===== src/rtl/uart_8n1_core_if.sv =====
// +---------------------------------------------------------------------------+
// | uart_8n1_core_if : bus-side strobe/byte handshake plus the serial pins    |
// | Revision: 1.0                                                             |
// +---------------------------------------------------------------------------+
`default_nettype none

interface uart_8n1_core_if;
  logic [7:0] ser_tx;
  logic       ser_tx_we;
  logic       ser_tx_busy;
  logic       ser_tx_done;
  logic       uart_tx;
  logic       uart_rx;
  logic [7:0] rx_data;
  logic       rx_valid;
  logic       rx_err;

  modport master (
    output ser_tx, ser_tx_we, uart_rx,
    input  ser_tx_busy, ser_tx_done, uart_tx, rx_data, rx_valid, rx_err
  );

  modport slave (
    input  ser_tx, ser_tx_we, uart_rx,
    output ser_tx_busy, ser_tx_done, uart_tx, rx_data, rx_valid, rx_err
  );
endinterface

`default_nettype wire


===== src/rtl/uart_8n1_core.sv =====
// +---------------------------------------------------------------------------+
// | uart_8n1_core : 8N1 UART engine, fixed CLK_DIV clocks per bit.            |
// | Receiver built only when UART_RX_EN is defined. Revision: 1.0             |
// +---------------------------------------------------------------------------+
`default_nettype none

module uart_8n1_core #(
  parameter int CLK_DIV = 434
) (
  input  wire logic       clk,
  input  wire logic       reset,
  uart_8n1_core_if.slave  bus
);

  localparam int              CW        = $clog2(CLK_DIV);
  localparam logic [CW-1:0]   DIV_LAST  = CW'(CLK_DIV - 1);
  localparam logic [CW-1:0]   HALF_LAST = CW'(CLK_DIV / 2 - 1);

  typedef enum logic [1:0] {S_IDLE, S_START, S_DATA, S_STOP} state_t;

  state_t          tx_state, tx_state_d;
  logic [CW-1:0]   tx_cnt, tx_cnt_d;
  logic [2:0]      tx_bit, tx_bit_d;
  logic [7:0]      tx_sh, tx_sh_d;
  logic            tx_line, tx_line_d;
  logic            busy, busy_d;
  logic            done, done_d;

  always_ff @(posedge clk) begin
    if (reset) begin
      tx_state <= S_IDLE;
      tx_cnt   <= '0;
      tx_bit   <= '0;
      tx_sh    <= '0;
      tx_line  <= 1'b1;
      busy     <= 1'b0;
      done     <= 1'b0;
    end else begin
      tx_state <= tx_state_d;
      tx_cnt   <= tx_cnt_d;
      tx_bit   <= tx_bit_d;
      tx_sh    <= tx_sh_d;
      tx_line  <= tx_line_d;
      busy     <= busy_d;
      done     <= done_d;
    end
  end

  // Next values are computed here and registered above, so every pin is a flop.
  always_comb begin
    tx_state_d = tx_state;
    tx_cnt_d   = tx_cnt;
    tx_bit_d   = tx_bit;
    tx_sh_d    = tx_sh;
    tx_line_d  = tx_line;
    busy_d     = busy;
    done_d     = 1'b0;
    case (tx_state)
      S_IDLE: begin
        tx_line_d = 1'b1;
        busy_d    = 1'b0;
        if (bus.ser_tx_we) begin
          tx_sh_d    = bus.ser_tx;
          tx_cnt_d   = DIV_LAST;
          tx_line_d  = 1'b0;
          busy_d     = 1'b1;
          tx_state_d = S_START;
        end
      end
      S_START: begin
        if (tx_cnt == '0) begin
          tx_cnt_d   = DIV_LAST;
          tx_bit_d   = 3'd0;
          tx_line_d  = tx_sh[0];
          tx_state_d = S_DATA;
        end else begin
          tx_cnt_d = tx_cnt - 1'b1;
        end
      end
      S_DATA: begin
        if (tx_cnt == '0) begin
          tx_cnt_d = DIV_LAST;
          if (tx_bit == 3'd7) begin
            tx_line_d  = 1'b1;
            tx_state_d = S_STOP;
          end else begin
            tx_bit_d  = tx_bit + 3'd1;
            tx_sh_d   = tx_sh >> 1;
            tx_line_d = tx_sh[1];
          end
        end else begin
          tx_cnt_d = tx_cnt - 1'b1;
        end
      end
      S_STOP: begin
        if (tx_cnt == '0) begin
          tx_line_d  = 1'b1;
          busy_d     = 1'b0;
          done_d     = 1'b1;
          tx_state_d = S_IDLE;
        end else begin
          tx_cnt_d = tx_cnt - 1'b1;
        end
      end
      default: tx_state_d = S_IDLE;
    endcase
  end

  assign bus.uart_tx     = tx_line;
  assign bus.ser_tx_busy = busy;
  assign bus.ser_tx_done = done;

`ifdef UART_RX_EN
  logic            rx_s1, rx_s2, rx_s3;
  state_t          rx_state, rx_state_d;
  logic [CW-1:0]   rx_cnt, rx_cnt_d;
  logic [2:0]      rx_bit, rx_bit_d;
  logic [7:0]      rx_sh, rx_sh_d;
  logic [7:0]      rx_byte, rx_byte_d;
  logic            rx_vld, rx_vld_d;
  logic            rx_er, rx_er_d;

  always_ff @(posedge clk) begin
    if (reset) begin
      rx_s1    <= 1'b1;
      rx_s2    <= 1'b1;
      rx_s3    <= 1'b1;
      rx_state <= S_IDLE;
      rx_cnt   <= '0;
      rx_bit   <= '0;
      rx_sh    <= '0;
      rx_byte  <= '0;
      rx_vld   <= 1'b0;
      rx_er    <= 1'b0;
    end else begin
      rx_s1    <= bus.uart_rx;
      rx_s2    <= rx_s1;
      rx_s3    <= rx_s2;
      rx_state <= rx_state_d;
      rx_cnt   <= rx_cnt_d;
      rx_bit   <= rx_bit_d;
      rx_sh    <= rx_sh_d;
      rx_byte  <= rx_byte_d;
      rx_vld   <= rx_vld_d;
      rx_er    <= rx_er_d;
    end
  end

  // After a framing error the line must rise before the next falling edge,
  // which the edge detector in IDLE already enforces.
  always_comb begin
    rx_state_d = rx_state;
    rx_cnt_d   = rx_cnt;
    rx_bit_d   = rx_bit;
    rx_sh_d    = rx_sh;
    rx_byte_d  = rx_byte;
    rx_vld_d   = 1'b0;
    rx_er_d    = 1'b0;
    case (rx_state)
      S_IDLE: begin
        if (rx_s3 && !rx_s2) begin
          rx_cnt_d   = HALF_LAST;
          rx_state_d = S_START;
        end
      end
      S_START: begin
        if (rx_cnt == '0) begin
          if (rx_s2) begin
            rx_state_d = S_IDLE;
          end else begin
            rx_cnt_d   = DIV_LAST;
            rx_bit_d   = 3'd0;
            rx_state_d = S_DATA;
          end
        end else begin
          rx_cnt_d = rx_cnt - 1'b1;
        end
      end
      S_DATA: begin
        if (rx_cnt == '0) begin
          rx_sh_d  = {rx_s2, rx_sh[7:1]};
          rx_cnt_d = DIV_LAST;
          if (rx_bit == 3'd7) begin
            rx_state_d = S_STOP;
          end else begin
            rx_bit_d = rx_bit + 3'd1;
          end
        end else begin
          rx_cnt_d = rx_cnt - 1'b1;
        end
      end
      S_STOP: begin
        if (rx_cnt == '0) begin
          rx_state_d = S_IDLE;
          if (rx_s2) begin
            rx_byte_d = rx_sh;
            rx_vld_d  = 1'b1;
          end else begin
            rx_er_d = 1'b1;
          end
        end else begin
          rx_cnt_d = rx_cnt - 1'b1;
        end
      end
      default: rx_state_d = S_IDLE;
    endcase
  end

  assign bus.rx_data  = rx_byte;
  assign bus.rx_valid = rx_vld;
  assign bus.rx_err   = rx_er;
`else
  logic unused_rx;
  assign unused_rx    = bus.uart_rx;
  assign bus.rx_data  = 8'h00;
  assign bus.rx_valid = 1'b0;
  assign bus.rx_err   = 1'b0;
`endif

endmodule

`default_nettype wire


===== src/flat_wrapper.sv =====
// flat-port wrapper written by rule: the top's interface ports become plain ports
module uart_8n1_core_flat 
#(
  parameter int CLK_DIV = 434
)
  (clk, reset, bus_ser_tx, bus_ser_tx_we, bus_uart_rx, bus_ser_tx_busy, bus_ser_tx_done, bus_uart_tx, bus_rx_data, bus_rx_valid, bus_rx_err);
  uart_8n1_core_if bus_i ();
  input  wire logic clk;
  input  wire logic reset;
  input wire logic [$bits(bus_i.ser_tx)-1:0] bus_ser_tx;
  input wire logic [$bits(bus_i.ser_tx_we)-1:0] bus_ser_tx_we;
  input wire logic [$bits(bus_i.uart_rx)-1:0] bus_uart_rx;
  output wire logic [$bits(bus_i.ser_tx_busy)-1:0] bus_ser_tx_busy;
  output wire logic [$bits(bus_i.ser_tx_done)-1:0] bus_ser_tx_done;
  output wire logic [$bits(bus_i.uart_tx)-1:0] bus_uart_tx;
  output wire logic [$bits(bus_i.rx_data)-1:0] bus_rx_data;
  output wire logic [$bits(bus_i.rx_valid)-1:0] bus_rx_valid;
  output wire logic [$bits(bus_i.rx_err)-1:0] bus_rx_err;
  assign bus_i.ser_tx = bus_ser_tx;
  assign bus_i.ser_tx_we = bus_ser_tx_we;
  assign bus_i.uart_rx = bus_uart_rx;
  assign bus_ser_tx_busy = bus_i.ser_tx_busy;
  assign bus_ser_tx_done = bus_i.ser_tx_done;
  assign bus_uart_tx = bus_i.uart_tx;
  assign bus_rx_data = bus_i.rx_data;
  assign bus_rx_valid = bus_i.rx_valid;
  assign bus_rx_err = bus_i.rx_err;
  uart_8n1_core #(.CLK_DIV(CLK_DIV)) u_core (.clk(clk), .reset(reset), .bus(bus_i));
endmodule

===== config.mk =====
export PLATFORM = ihp-sg13g2
export DESIGN_NAME = uart_8n1_core_flat
export DESIGN_NICKNAME = d
export VERILOG_FILES = /design/src/rtl/uart_8n1_core_if.sv /design/src/rtl/uart_8n1_core.sv /design/src/flat_wrapper.sv
export SDC_FILE = /design/constraint.sdc
export NUM_CORES = 1
export LEC_CHECK = 0
export ABC_AREA = 1
export BUFFER_PORTS_ARGS = -buffer_cell sg13g2_buf_4
export CAP_MARGIN = 20
export CORE_MARGIN = 20
export CORE_UTILIZATION = 35
export DETAILED_ROUTE_END_ITERATION = 16
export PLACE_DENSITY = 0.63
export SYNTH_ARGS = -nofsm -noshare
export SYNTH_HDL_FRONTEND = slang
export SYNTH_SLANG_ARGS = --single-unit

===== constraint.sdc =====
create_clock -name clk -period 1.2 [get_ports clk]
set_input_delay 0.18 -clock clk [delete_from_list [all_inputs] [get_ports clk]]
set_output_delay 0.18 -clock clk [all_outputs]
set_load 0.01 [all_outputs]

# Word-level counts from Yosys, hierarchy flattened
# Cells that the tools add are included.
[totals] latch_bits=0 ramBits=0 memories=0 register_bits=25 rom_bits=0 out_inout_bits=13
[classes] n_reduce_logical=13 addsub=2 eq_ne=11 n_shift=0 div_mod_pow=0 muxes=28 mul=0 n_lt_le_gt_ge=0 n_bitwise=1
[op_table] op="$mux 9" count=3
[op_table] op="$pmux 9 s3" count=1
[op_table] op="$mux 8" count=3
[op_table] op="$pmux 8 s2" count=1
[op_table] op="$mux 2" count=5
[op_table] op="$logic_not 9->1" count=1
[op_table] op="$mux 3" count=3
[op_table] op="$sub 9x1->9 const B" count=1
[op_table] op="$mux 1" count=8
[op_table] op="$ne 2x1->1 const B" count=4
[op_table] op="$pmux 2 s4" count=1
[op_table] op="$reduce_and 4->1" count=2
[op_table] op="$ne 2x2->1 const B" count=3
[op_table] op="$pmux 3 s2" count=1
[op_table] op="$reduce_bool 2->1" count=3
[op_table] op="$reduce_and 5->1" count=1
[op_table] op="$eq 2x2->1 const B" count=2
[op_table] op="$pmux 1 s4" count=1
[op_table] op="$reduce_and 2->1" count=2
[op_table] op="$reduce_or 2->1" count=2
[op_table] op="$add 3x1->3 const B" count=1
[op_table] op="$eq 3x3->1 const B" count=1
[op_table] op="$reduce_and 3->1" count=1
[op_table] op="$eq 2x1->1 const B" count=1
[op_table] op="other kinds (3)" count=3

# Depth between registers and ports, before layout
# Gate-level depths: netlist (run 1).
[depth] word_depth=4 ltp_mapped=10

# Least setup slack after synthesis (run 1)
# OpenSTA, ideal clock, no wires.
[synth_timing] path_kind="register to register" start="register u_core.tx_cnt[0]" end="register u_core.tx_cnt[6]" path_buffers=0 t_arrival_ps=1150 path_stages_with_launch=9 setup_ps=120 path_slack_ps=-70 path_cell_list="dfrbpq_1 nor2_2 nand4_1 nor3_2 nand4_1 nand2_2 inv_4 nand2_1 nor2b_2"
[synth_via] elab_chain_cells=3
[synth_rtl] element="start, declared" line_no="uart_8n1_core.sv:22" source="logic [CW-1:0] tx_cnt, tx_cnt_d;"
[synth_rtl] element="start signal, assigned" line_no="uart_8n1_core.sv:40" source="tx_cnt <= tx_cnt_d;"
[synth_rtl] element="$sub 9x1->9 or $logic_not 9->1 (tied branches)"
[synth_rtl] element="$mux 9 (tied with other cells)" line_no="uart_8n1_core.sv:71, uart_8n1_core.sv:81"
[synth_rtl] element="$pmux 9 s3 or $reduce_and 2->1 (tied branches)"
# Parallel ways exist; a longest one is shown, timed or not. The select of a mux whose other input is x is not followed.
# A chain may end at the register's enable or synchronous reset.

# Worst setup path after layout (run 1)
[layout_timing] start="register u_core.tx_cnt[0]" end="register u_core.tx_cnt[1]"
# Same word-level chain as after synthesis.

==> parameters.txt, run 1 <==
Parameter                              Value

Drt
  Number of search-and-repair iterations in the first detailed-routing pass ... 4
  Vias per Instance ... 4.84
  Routed length on Metal3 ... 2.03 mm
  Antenna viol nets, final ... 0
  Remaining routing DRC violations ... 0
  Total detailed-routing wirelength ... 4.63 mm
  Total routed wire length on the Metal2 layer ... 2.54 mm
  Total Metal4 wirelength after detailed routing ... 52 um
  Wirelength per Cell ... 17.6 um
  Via Count ... 1272
  Detailed Route Iter0 Violations ... 33

Global route
  Total overflow reported by the global router ... 0
  Via count of the first global-routing pass ... 1242
  Largest net degree at the start of global routing ... 9
  Global-route wire length before repair ... 6.95 mm
  GRT Overall Usage ... 3.92%
  Antenna violations before repair ... 0

STA
  Worst slew margin relative to its limit ... 92.9%
  Max-slew violation count ... 0
  RSZ-0062 raised after global routing ... yes
  Shortest period the worst path allows ... 1.23 ns
  Worst clock skew on the final layout ... 0.00196 ns
  Worst Max-Slew Pin Slew ... 0.178 ns
  Crit share post-route ... 102%
  Max-fanout violation count ... 0
  Endpoints failing setup ... 7
  Number of failing hold endpoints at the final stage ... 0
  Fmax ... 815 MHz
  Sum of negative setup slack ... -0.106 ns
  Worst Slack Setup Final ... -0.0277 ns

Clocking
  Total number of H-tree levels ... 2
  Clock input transition at the sequential cells of the worst setup and hold paths ... 0.05 ns
  Cts bufs inserted ... 5
  Clock latency of the later-clocked register in the worst-skew pair ... 0.20 ns
  Buffer levels on the longest clock path ... 2
  Count of hold-fix buffers inserted at cts ... 0
  TritonCTS clock tree ... built
  Num Clock Sinks ... 25
  Root cell of the clock tree ... sg13g2_buf_4

Logic synthesis
  Area share of the largest cell type after synthesis ... 47.6%
  Yosys cell types ... 23
  XOR/XNOR share of the synthesized area ... 2.82%
  Multiplexer share of the synthesized area ... 0%
  Sequential-to-total area share from yosys stat ... 47.6%
  Post-synthesis compound-gate area fraction ... 12.5%
  Largest area contributor in the synthesized netlist ... sg13g2_dfrbpq_1
  Leading cell types by total area after synthesis ... sg13g2_dfrbpq_1 (48%), sg13g2_a21oi_1 (8.5%), sg13g2_nand2_1 (7.6%)
  Synth Instances ... 189
  Area of the mapped netlist ... 0.00257 mm2
  Dominant combinational cell family by area after synthesis ... simple AND/OR/NAND/NOR gates
  Area share of and/or/nand/nor cells after synthesis ... 27.6%
  Yosys synthesis warning count ... 1
  Number of storage elements in the synthesis netlist ... 25
  Mean area per synthesized cell ... 13.6 um2

Final layout
  Area growth syn-to-layout ... 34.6%
  Ratio of cells with drive above 1 in the final layout ... 25.9%
  Filler cell count in the final layout ... 428
  Register area ... 0.00123 mm2
  Final design utilization ... 51.1%
  Number of nets in the layout ... 274
  Footprint of the multi-input gates ... 0.00127 mm2
  Number of inserted diodes ... 0
  Post-Layout Cell Count ... 263

Worst hold path
  Source of the worst hold timing path ... reset
  Worst min-delay path class ... primary input to flip-flop
  Number of cells traversed by the worst hold path ... 2
  Endpoint with the worst hold slack ... u_core.bus.ser_tx_done

Floorplan
  Num rows ... 21
  Die extent in x ... 126 um
  Number of tap cells inserted ... 0
  Die Y ... 126 um
  Area inside the core boundary ... 0.00678 mm2
  Die Area ... 0.0158 mm2
  Initial core utilization ... 38.0%
  I/O pins ... 25

Job
  Number of violations of the max-capacitance limit ... 0

Setup path
  Depth of the most critical reg-to-reg path ... 9
  Critical register-to-register path endpoint ... u_core.tx_cnt[1]
  Critical path buffers and inverters ... 2
  Reg-to-reg slack, setup ... -0.03 ns
  Worst-path maximum fanout ... 7
  Critical Path AT ... 1.31 ns
  CP endpoint kind ... flip-flop
  Slowest cell delay on critical path ... 0.19 ns
  Critical path cell sequence ... nor2_2, nand4_1, nor3_2, buf_1, nand4_1, nand2_2, inv_4, o21ai_1, nor2_1
  Crit path required time ... 1.29 ns
  Top Family by Delay on Critical Path ... simple AND/OR/NAND/NOR gates
  Crit Path Category ... flip-flop to flip-flop
  Origin of the critical flop-to-flop path ... u_core.tx_cnt[0]
  Critical-path top delay cell ... sg13g2_dfrbpq_2
  Most frequent cell on the critical path ... sg13g2_nand4_1
  Startpoint types ... flip-flop

Run status
  Run status ... finished, violations left
  Failing checks ... setup timing

Placed design
  HPWL Detailed ... 3.28 mm
  Gpl congestion ... 0.491
  Placed cell count ... 243
  Number of input and output port buffers inserted ... 13

Power
  Final total power ... 2540 uW
  Standby leakage power ... 0.218 uW
  Worst IR Drop VDD ... 0.00628 V
  Pwr Density ... 732 mW/mm2
## placed cells by master, fill, tap and decap left out, types with 2 or more instances in the layout
| master | Yosys | final |
|---|---|---|
| sg13g2_buf_1 | 13 | 28 |
| sg13g2_tiehi | 1 | 25 |
| sg13g2_inv_1 | 22 | 24 |
| sg13g2_dfrbpq_1 | 25 | 24 |
| sg13g2_buf_4 | 0 | 18 |
| sg13g2_nand2_1 | 27 | 17 |
| sg13g2_a21oi_1 | 24 | 17 |
| sg13g2_nor2_1 | 21 | 15 |
| sg13g2_nand2_2 | 2 | 12 |
| sg13g2_o21ai_1 | 10 | 10 |
| sg13g2_tielo | 1 | 10 |
| sg13g2_nor3_2 | 1 | 8 |
| sg13g2_nor2_2 | 1 | 7 |
| sg13g2_nand3_1 | 7 | 7 |
| sg13g2_a21oi_2 | 0 | 7 |
| sg13g2_nor2b_2 | 1 | 7 |
| sg13g2_nor2b_1 | 12 | 6 |
| sg13g2_xnor2_1 | 5 | 5 |
| sg13g2_nand4_1 | 3 | 3 |
| sg13g2_buf_8 | 0 | 3 |
| sg13g2_inv_4 | 1 | 2 |
| sg13g2_buf_2 | 0 | 2 |
## layout make-up
class / count / share of cell area (%)
Clock inverter: 3 / 0.471
Timing Repair Buffer: 46 / 13.9
Tie cell: 35 / 7.33
Inverter: 24 / 4.14
Clock buffer: 5 / 2.09
Sequential cell: 25 / 35.4
Multi-Input combinational cell: 125 / 36.7
## synth_stat cells
cell type        number
sg13g2_dfrbpq_1      25
sg13g2_inv_4          1
sg13g2_xnor2_1        5
sg13g2_o21ai_1       10
sg13g2_nand3_1        7
sg13g2_nand3b_1       1
sg13g2_nor2b_2        1
sg13g2_nor2b_1       12
sg13g2_a21o_1         1
sg13g2_nand2_1       27
sg13g2_nor2_1        21
sg13g2_nor2_2         1
sg13g2_nand2b_1       1
sg13g2_tiehi          1
sg13g2_inv_2          1
sg13g2_inv_1         22
sg13g2_nand4_1        3
sg13g2_a21oi_1       24
sg13g2_nor3_1         8
sg13g2_tielo          1
sg13g2_buf_1         13
sg13g2_nor3_2         1
sg13g2_nand2_2        2
## registers in the layout, indices dropped and copies added, names as in the netlist
register,cells
u_core.bus.ser_tx_done,1
u_core.tx_cnt,9
u_core.tx_bit,3
u_core.bus.uart_tx,1
u_core.bus.ser_tx_busy,1
u_core.tx_state,2
u_core.tx_sh,8
## repair_timing
action	CTS	global route
resized for setup	4	40
setup buffers	4	10
pin swaps	0	13
endpoints found under the setup margin	12	23
## worst reg2reg max path, delay by kind of cell (launching register included)
kind	cells	stage delay, ns
AO/OA/AOI/OAI	1	0.10
buffers and inverters	2	0.19
flip-flops	1	0.19
AND/OR/NAND/NOR	6	0.64
## worst max path at each step
stage	start	to	slack, ns	depth (start not counted)
finish	u_core.tx_cnt[0]	u_core.tx_cnt[1]	-0.03	9
global route	u_core.tx_cnt[0]	u_core.tx_sh[5]	-0.14	9
CTS	u_core.tx_cnt[0]	u_core.tx_sh[5]	0.001	9
detailed placement	u_core.tx_cnt[0]	u_core.tx_cnt[6]	-0.02	9
global placement	u_core.tx_cnt[0]	u_core.tx_cnt[6]	-0.05	9
floorplan	u_core.tx_cnt[0]	u_core.tx_cnt[3]	-0.07	8
## cells by family after synthesis
logic type      after synthesis
xor+xnor                      5
compound gates               35
simple gates                 85
buf+inv                      37
flops                        25
other cells                   2
## metal layers
layer | share of wire (%) | global-route usage [%]
Metal2 | 55 | 9.67
Metal3 | 44 | 6.39
Metal4 | 1.1 | 0
Metal5 | 0 | 0
## per-stage QoR
step                instance area [um2]  hold WS (ns)  worst slack, ns
floorplan                          2820         0.261          -0.0658
global placement                   3080         0.274          -0.0462
detailed placement                 3080         0.276          -0.0188
CTS                                3210         0.138          0.00148
global route                       3470         0.135           -0.145
finish                             3470         0.141          -0.0277
## where the power goes
group	internal, uW	total [uW]	switching [uW]
clock	162	351	189
combinational	362	781	419
sequential	1330	1400	72.8
total	1860	2540	681
Power figures use the tool's default switching activity.
==> run 2: changes to the inputs <==
--- a/config.mk
+++ b/config.mk
@@ -11,7 +11,9 @@
 export CORE_MARGIN = 20
 export CORE_UTILIZATION = 35
 export DETAILED_ROUTE_END_ITERATION = 16
-export PLACE_DENSITY = 0.63
+export PLACE_DENSITY = 0.61
+export SKIP_LAST_GASP = 1
 export SYNTH_ARGS = -nofsm -noshare
 export SYNTH_HDL_FRONTEND = slang
 export SYNTH_SLANG_ARGS = --single-unit
+export TNS_END_PERCENT = 1
==> constraint.sdc (replaced) <==
create_clock -name clk -period 1.23 [get_ports clk]
set_input_delay 0.1845 -clock clk [delete_from_list [all_inputs] [get_ports clk]]
set_output_delay 0.1845 -clock clk [all_outputs]
set_load 0.01 [all_outputs]
==> run 2 against run 1 <==
The run still ends with setup timing unresolved. Final cell count shrank 2.3%. Clock power shrank 6.6%. Utilization shrank 3.7 points. Flip-flop and latch count is the same. Critical path type unchanged.
==> parameters.txt, run 2 (synthesis gave the netlist of run 1 again) <==
Parameter                              Value

Setup path
  Startpoint types ... flip-flop
  Crit Path Category ... flip-flop to flip-flop
  Critical register-to-register path endpoint ... u_core.tx_cnt[3]
  Reg-to-reg slack, setup ... -0.01 ns (+0.02 ns)
  CP endpoint kind ... flip-flop
  Critical Path AT ... 1.32 ns (about the same)
  Origin of the critical flop-to-flop path ... u_core.tx_cnt[0]
  Crit path required time ... 1.31 ns (+0.02 ns)
  Depth of the most critical reg-to-reg path ... 9 (unchanged)
  Worst-path maximum fanout ... 7 (unchanged)

Drt
  Vias per Instance ... 4.81 (-0.64%)
  Total Metal4 wirelength after detailed routing ... 75 um (+44%)
  Total routed wire length on the Metal2 layer ... 2.21 mm (-13%)
  Antenna viol nets, final ... 0 (unchanged)
  Number of search-and-repair iterations in the first detailed-routing pass ... 4 (unchanged)
  Via Count ... 1235 (-2.9%)
  Remaining routing DRC violations ... 0 (unchanged)
  Uppermost metal layer occupied by signal nets ... Metal4
  Detailed Route Iter0 Violations ... 51 (+55%)
  Wirelength per Cell ... 16.5 um (-6.0%)
  Routed length on Metal3 ... 1.96 mm (-3.4%)
  Total detailed-routing wirelength ... 4.25 mm (-8.2%)

Worst hold path
  Source of the worst hold timing path ... reset
  Number of cells traversed by the worst hold path ... 2 (unchanged)
  Worst min-delay path class ... primary input to flip-flop
  Endpoint with the worst hold slack ... u_core.bus.ser_tx_busy

STA
  Max-slew violation count ... 0 (unchanged)
  Number of failing hold endpoints at the final stage ... 0 (unchanged)
  Shortest period the worst path allows ... 1.24 ns (+0.0140 ns)
  Min Hold Slack ... 0.138 ns (-0.00336 ns)
  Worst Slack Setup Final ... -0.0117 ns (+0.0160 ns)
  Worst Max-Slew Pin Slew ... 0.145 ns (-0.0327 ns)
  Worst clock skew on the final layout ... 0.00238 ns (+0.000416 ns)
  RSZ-0062 raised after global routing ... yes
  Sum of negative setup slack ... -0.0117 ns (+0.0941 ns)
  Max-fanout violation count ... 0 (unchanged)
  Endpoints failing setup ... 1 (-6)
  Fmax ... 805 MHz (-1.1%)
  Worst slew margin relative to its limit ... 94.2% (+1.3 points)
  Crit share post-route ... 101% (-1.4 points)

Global route
  Global-route wire length before repair ... 7.18 mm (+3.3%)
  Total overflow reported by the global router ... 0 (unchanged)
  Via count of the first global-routing pass ... 1279 (+3.0%)
  GRT Overall Usage ... 4.08% (+0.16 points)
  Antenna violations before repair ... 0 (unchanged)
  Largest net degree at the start of global routing ... 9 (unchanged)

Floorplan
  I/O pins ... 25 (unchanged)
  Number of tap cells inserted ... 0 (unchanged)
  Die extent in x ... 126 um (unchanged)
  Initial core utilization ... 38.0% (unchanged)
  Die Y ... 126 um (unchanged)
  Area inside the core boundary ... 0.00678 mm2 (unchanged)
  Num rows ... 21 (unchanged)
  Die Area ... 0.0158 mm2 (unchanged)

Power
  Pwr Density ... 718 mW/mm2 (-1.9%)
  Worst IR Drop VDD ... 0.00522 V (-17%)
  Final total power ... 2310 uW (-9.0%)
  Standby leakage power ... 0.231 uW (+6.0%)

Final layout
  Final design utilization ... 47.4% (-3.7 points)
  Number of inserted diodes ... 0 (unchanged)
  Largest Register ... u_core.tx_cnt
  Number of flip-flops under the largest register name ... 9 (unchanged)
  Number of nets in the layout ... 268 (-2.2%)
  Commonest cells after routing, fill and taps aside ... sg13g2_nand2_1 (25), sg13g2_dfrbpq_1 (25), sg13g2_tiehi (25), sg13g2_inv_1 (24), sg13g2_a21oi_1 (24)
  Biggest registers after layout ... u_core.tx_cnt: 9 flops, u_core.tx_sh: 8 flops, u_core.tx_bit: 3 flops
  Ratio of cells with drive above 1 in the final layout ... 12.5% (-13 points)
  Area growth syn-to-layout ... 24.9%

Clocking
  Num Clock Sinks ... 25 (unchanged)
  Cts bufs inserted ... 5 (unchanged)
  Root cell of the clock tree ... sg13g2_buf_4
  TritonCTS clock tree ... built
  Clock latency of the later-clocked register in the worst-skew pair ... 0.19 ns (about the same)
  Clock input transition at the sequential cells of the worst setup and hold paths ... 0.05 ns (about the same)
  Buffer levels on the longest clock path ... 2 (unchanged)
  Total number of H-tree levels ... 2 (unchanged)

Placed design
  Gpl congestion ... 0.500 (+1.9%)
  HPWL Detailed ... 3.27 mm (-0.28%)
  Number of input and output port buffers inserted ... 13 (unchanged)

Run status
  Failing checks ... setup timing
  Run status ... finished, violations left

Job
  Number of violations of the max-capacitance limit ... 0 (unchanged)
## run 2: final cells by class
| class | count | area (um2) |
|---|---|---|
| fillers | 444 | 3570 |
| flip-flops and latches | 25 | 1220 |
| multi-input cells | 125 | 1110 |
| repair buffers | 40 | 397 |
| tie cells | 35 | 254 |
| inverters | 24 | 140 |
| clock buffers | 5 | 72.6 |
| clock inverters | 3 | 16.3 |
## run 2: repair_timing
action,4_1_cts,5_1_grt
hold buffers,0,0
setup endpoints to repair,0,22
resized for setup,0,4
setup buffers,0,5
## run 2: worst max path at each step
stage / from / end / slack (ns) / cells after the start
after global routing: u_core.tx_cnt[0] / u_core.tx_cnt[3] / -0.11 / 9
after CTS: u_core.tx_cnt[0] / u_core.tx_bit[0] / 0.02 / 9
after detailed placement: u_core.tx_cnt[0] / u_core.tx_bit[0] / 0.03 / 9
final: u_core.tx_cnt[0] / u_core.tx_cnt[3] / -0.01 / 9
after global placement: u_core.tx_cnt[0] / u_core.tx_cnt[6] / 0.04 / 9
after floorplan: u_core.tx_cnt[0] / u_core.tx_cnt[6] / -0.04 / 8
## run 2: through the flow
| step | cell area, um2 | std cells | setup slack [ns] |
|---|---|---|---|
| floorplan | 2810 | 222 | -0.0400 |
| detailed placement | 3080 | 244 | 0.0336 |
| finish | 3220 | 257 | -0.0117 |
| global placement | 3080 | 244 | 0.0380 |
| global route | 3220 | 257 | -0.108 |
| CTS | 3170 | 252 | 0.0162 |
## run 2: metal layers
metal	vias to the layer above	GRT usage, %
Metal5	-	0
Metal4	0	0
Metal3	18	6.78
Metal2	504	9.91
Metal1	713	-
## run 2: where the power goes
group          switching, uW  total (uW)  internal, uW
combinational            339         616           277
sequential              64.1        1360          1300
clock                    171         328           157
total                    574        2310          1730
## run 2: critical path, stage by stage, from the launching register on
cell and delay (ns):
sg13g2_dfrbpq_1 0.19, sg13g2_nor2_2 0.07, sg13g2_nand4_1 0.14, sg13g2_nor3_2 0.15, sg13g2_buf_1 0.10, sg13g2_nand4_1 0.13
sg13g2_nand2_2 0.13, sg13g2_inv_4 0.06, sg13g2_o21ai_1 0.10, sg13g2_nor2_1 0.05
==> run 3: changes to the inputs <==
==> constraint.sdc (replaced) <==
create_clock -name clk -period 1.6 [get_ports clk]
set_input_delay 0.24 -clock clk [delete_from_list [all_inputs] [get_ports clk]]
set_output_delay 0.24 -clock clk [all_outputs]
set_load 0.01 [all_outputs]
==> run 3 against run 2 <==
Critical path depth unchanged. Via count decreased by 5.7%. Flip-flop and latch count unchanged. Global-route usage decreased by 0.058 points. Setup slack improved by 0.23 ns. The flow now finishes without violations.
==> parameters.txt, run 3 (synthesis gave the netlist of run 1 again) <==
Parameter                              Value

Run status
  Run status ... completed

Final layout
  Ratio of cells with drive above 1 in the final layout ... 10.8% (-1.6 points)
  Number of nets in the layout ... 251 (-6.3%)
  Number of flip-flops under the largest register name ... 9 (unchanged)
  Biggest registers after layout ... u_core.tx_cnt: 9 flops, u_core.tx_sh: 8 flops, u_core.tx_bit: 3 flops
  Commonest cells after routing, fill and taps aside ... sg13g2_nand2_1 (27), sg13g2_inv_1 (25), sg13g2_dfrbpq_1 (25), sg13g2_tiehi (25), sg13g2_a21oi_1 (24)
  Largest Register ... u_core.tx_cnt
  Most common library cell in the layout ignoring fill and taps ... sg13g2_nand2_1
  Final design utilization ... 45.5% (-1.9 points)
  Number of inserted diodes ... 0 (unchanged)
  Post-Layout Cell Count ... 240 (-6.6%)
  Footprint of the multi-input gates ... 0.00110 mm2 (-0.65%)
  Final instance area ... 0.00309 mm2 (-4.0%)
  Area growth syn-to-layout ... 19.9%
  Filler cell count in the final layout ... 438 (-1.4%)
  Register area ... 0.00122 mm2 (unchanged)

Setup path
  Slowest cell delay on critical path ... 0.20 ns (about the same)
  Crit Path Category ... flip-flop to flip-flop
  Startpoint types ... flip-flop
  Crit path required time ... 1.67 ns (+0.36 ns)
  Critical-path top delay cell ... sg13g2_dfrbpq_1
  Critical path buffers and inverters ... 1 (-1)
  CP endpoint kind ... flip-flop
  Worst-path maximum fanout ... 8 (+1)
  Critical path cell sequence ... nor2_2, nand4_1, nor3_2, nand3_1, nand2_1, nand2_2, buf_1, nor2b_1, nor3_1
  Critical Path AT ... 1.46 ns (+0.14 ns)
  Top Family by Delay on Critical Path ... simple AND/OR/NAND/NOR gates

Floorplan
  Die Area ... 0.0158 mm2 (unchanged)
  Number of tap cells inserted ... 0 (unchanged)
  Die extent in x ... 126 um (unchanged)
  Die Y ... 126 um (unchanged)
  Initial core utilization ... 38.0% (unchanged)
  Num rows ... 21 (unchanged)
  Area inside the core boundary ... 0.00678 mm2 (unchanged)
  I/O pins ... 25 (unchanged)

STA
  Fmax ... 724 MHz (-10%)
  Worst slew margin relative to its limit ... 90.7% (-3.5 points)
  Endpoints failing setup ... 0 (-1)
  Max-fanout violation count ... 0 (unchanged)
  Shortest period the worst path allows ... 1.38 ns (+0.140 ns)
  RSZ-0062 raised after global routing ... no
  Worst Max-Slew Pin Slew ... 0.234 ns (+0.0890 ns)
  Max-slew violation count ... 0 (unchanged)
  Number of failing hold endpoints at the final stage ... 0 (unchanged)
  Crit share post-route ... 86.4% (-15 points)
  Sum of negative setup slack ... 0 ns (+0.0117 ns)
  Worst clock skew on the final layout ... 0.00481 ns (+0.00244 ns)

Power
  Pwr Density ... 560 mW/mm2 (-22%)
  Standby leakage power ... 0.240 uW (+3.8%)
  Worst IR Drop VDD ... 0.00454 V (-13%)
  Final total power ... 1730 uW (-25%)

Clocking
  Clock input transition at the sequential cells of the worst setup and hold paths ... 0.05 ns (about the same)
  Num Clock Sinks ... 25 (unchanged)
  Cts bufs inserted ... 5 (unchanged)
  Post-CTS setup repair buffer count ... 0 (unchanged)
  Root cell of the clock tree ... sg13g2_buf_4
  Resized cells post-CTS ... 0 (unchanged)
  TritonCTS clock tree ... built
  Clock latency of the later-clocked register in the worst-skew pair ... 0.20 ns (about the same)
  Total number of H-tree levels ... 2 (unchanged)
  Count of hold-fix buffers inserted at cts ... 0 (unchanged)
  Buffer levels on the longest clock path ... 2 (unchanged)

Drt
  Number of search-and-repair iterations in the first detailed-routing pass ... 4 (unchanged)
  Detailed Route Iter0 Violations ... 22 (-57%)
  Antenna viol nets, final ... 0 (unchanged)
  Via Count ... 1165 (-5.7%)
  Total detailed-routing wirelength ... 4.13 mm (-2.9%)
  Wirelength per Cell ... 17.2 um (+4.0%)
  Vias per Instance ... 4.85 (+1.0%)
  Remaining routing DRC violations ... 0 (unchanged)

Worst hold path
  Worst min-delay path class ... primary input to flip-flop

Placed design
  Gpl congestion ... 0.496 (-0.84%)
  Number of input and output port buffers inserted ... 13 (unchanged)
  Cell Area, Placed ... 0.00300 mm2 (-2.6%)
  HPWL Detailed ... 3.30 mm (+0.96%)
  Placed cell count ... 232 (-4.9%)

Global route
  Global-route wire length before repair ... 7.06 mm (-1.7%)
  Largest net degree at the start of global routing ... 9 (unchanged)
  GRT Overall Usage ... 4.02% (-0.058 points)
  Antenna violations before repair ... 0 (unchanged)
  Total overflow reported by the global router ... 0 (unchanged)
  Via count of the first global-routing pass ... 1235 (-3.4%)

Job
  Number of violations of the max-capacitance limit ... 0 (unchanged)
==> run 3: cell types whose count changed in the layout (fill, tap and decap cells not counted), sizes merged <==
| cell | change |
|---|---|
| buf | -17 |
==> run 3: layout make-up <==
class | count | area share [%]
Multi-Input combinational cell | 125 | 35.7
Clock buffer | 5 | 2.35
Clock inverter | 3 | 0.529
Sequential cell | 25 | 39.7
Tie cell | 35 | 8.23
Timing Repair Buffer | 23 | 8.99
Inverter | 24 | 4.47
==> run 3: per-layer routing <==
| metal | vias up | GRT usage [%] | wire (um) | share of wire [%] |
|---|---|---|---|---|
| Metal4 | 0 | 0 | 31 | 0.75 |
| Metal1 | 679 | - | - | - |
| Metal3 | 10 | 6.33 | 1820 | 44 |
| Metal2 | 476 | 10.2 | 2280 | 55 |
| Metal5 | - | 0 | 0 | 0 |
==> run 3: final timing paths <==
check	start	slack, ns	endpoint	cells past startpoint
max	u_core.tx_cnt[0]	0.22	u_core.tx_sh[5]	9
min	reset	0.20	u_core.tx_cnt[4]	2
max reg2reg	u_core.tx_cnt[0]	0.22	u_core.tx_sh[5]	9
min reg2reg	u_core.tx_bit[2]	0.29	u_core.tx_bit[2]	2
==> run 3: power by group <==
group | switching (uW) | internal [uW] | total (uW)
registers | 55.1 | 998 | 1050
clock network | 137 | 121 | 258
logic | 241 | 175 | 417
==> run 3: worst register-to-register path: stages, from the launching register on <==
cell             delay (ns)
sg13g2_dfrbpq_1        0.20
sg13g2_nor2_2          0.10
sg13g2_nand4_1         0.18
sg13g2_nor3_2          0.19
sg13g2_nand3_1         0.17
sg13g2_nand2_1         0.07
sg13g2_nand2_2         0.06
sg13g2_buf_1           0.14
sg13g2_nor2b_1         0.09
sg13g2_nor3_1          0.06
==> run 3: stage by stage <==
step | hold slack [ns] | worst slack [ns]
6_report | 0.201 | 0.218
5_1_grt | 0.202 | 0.00348
4_1_cts | 0.196 | 0.199
3_5_place_dp | 0.281 | 0.218
3_3_place_gp | 0.275 | 0.217
2_1_floorplan | 0.261 | 0.330
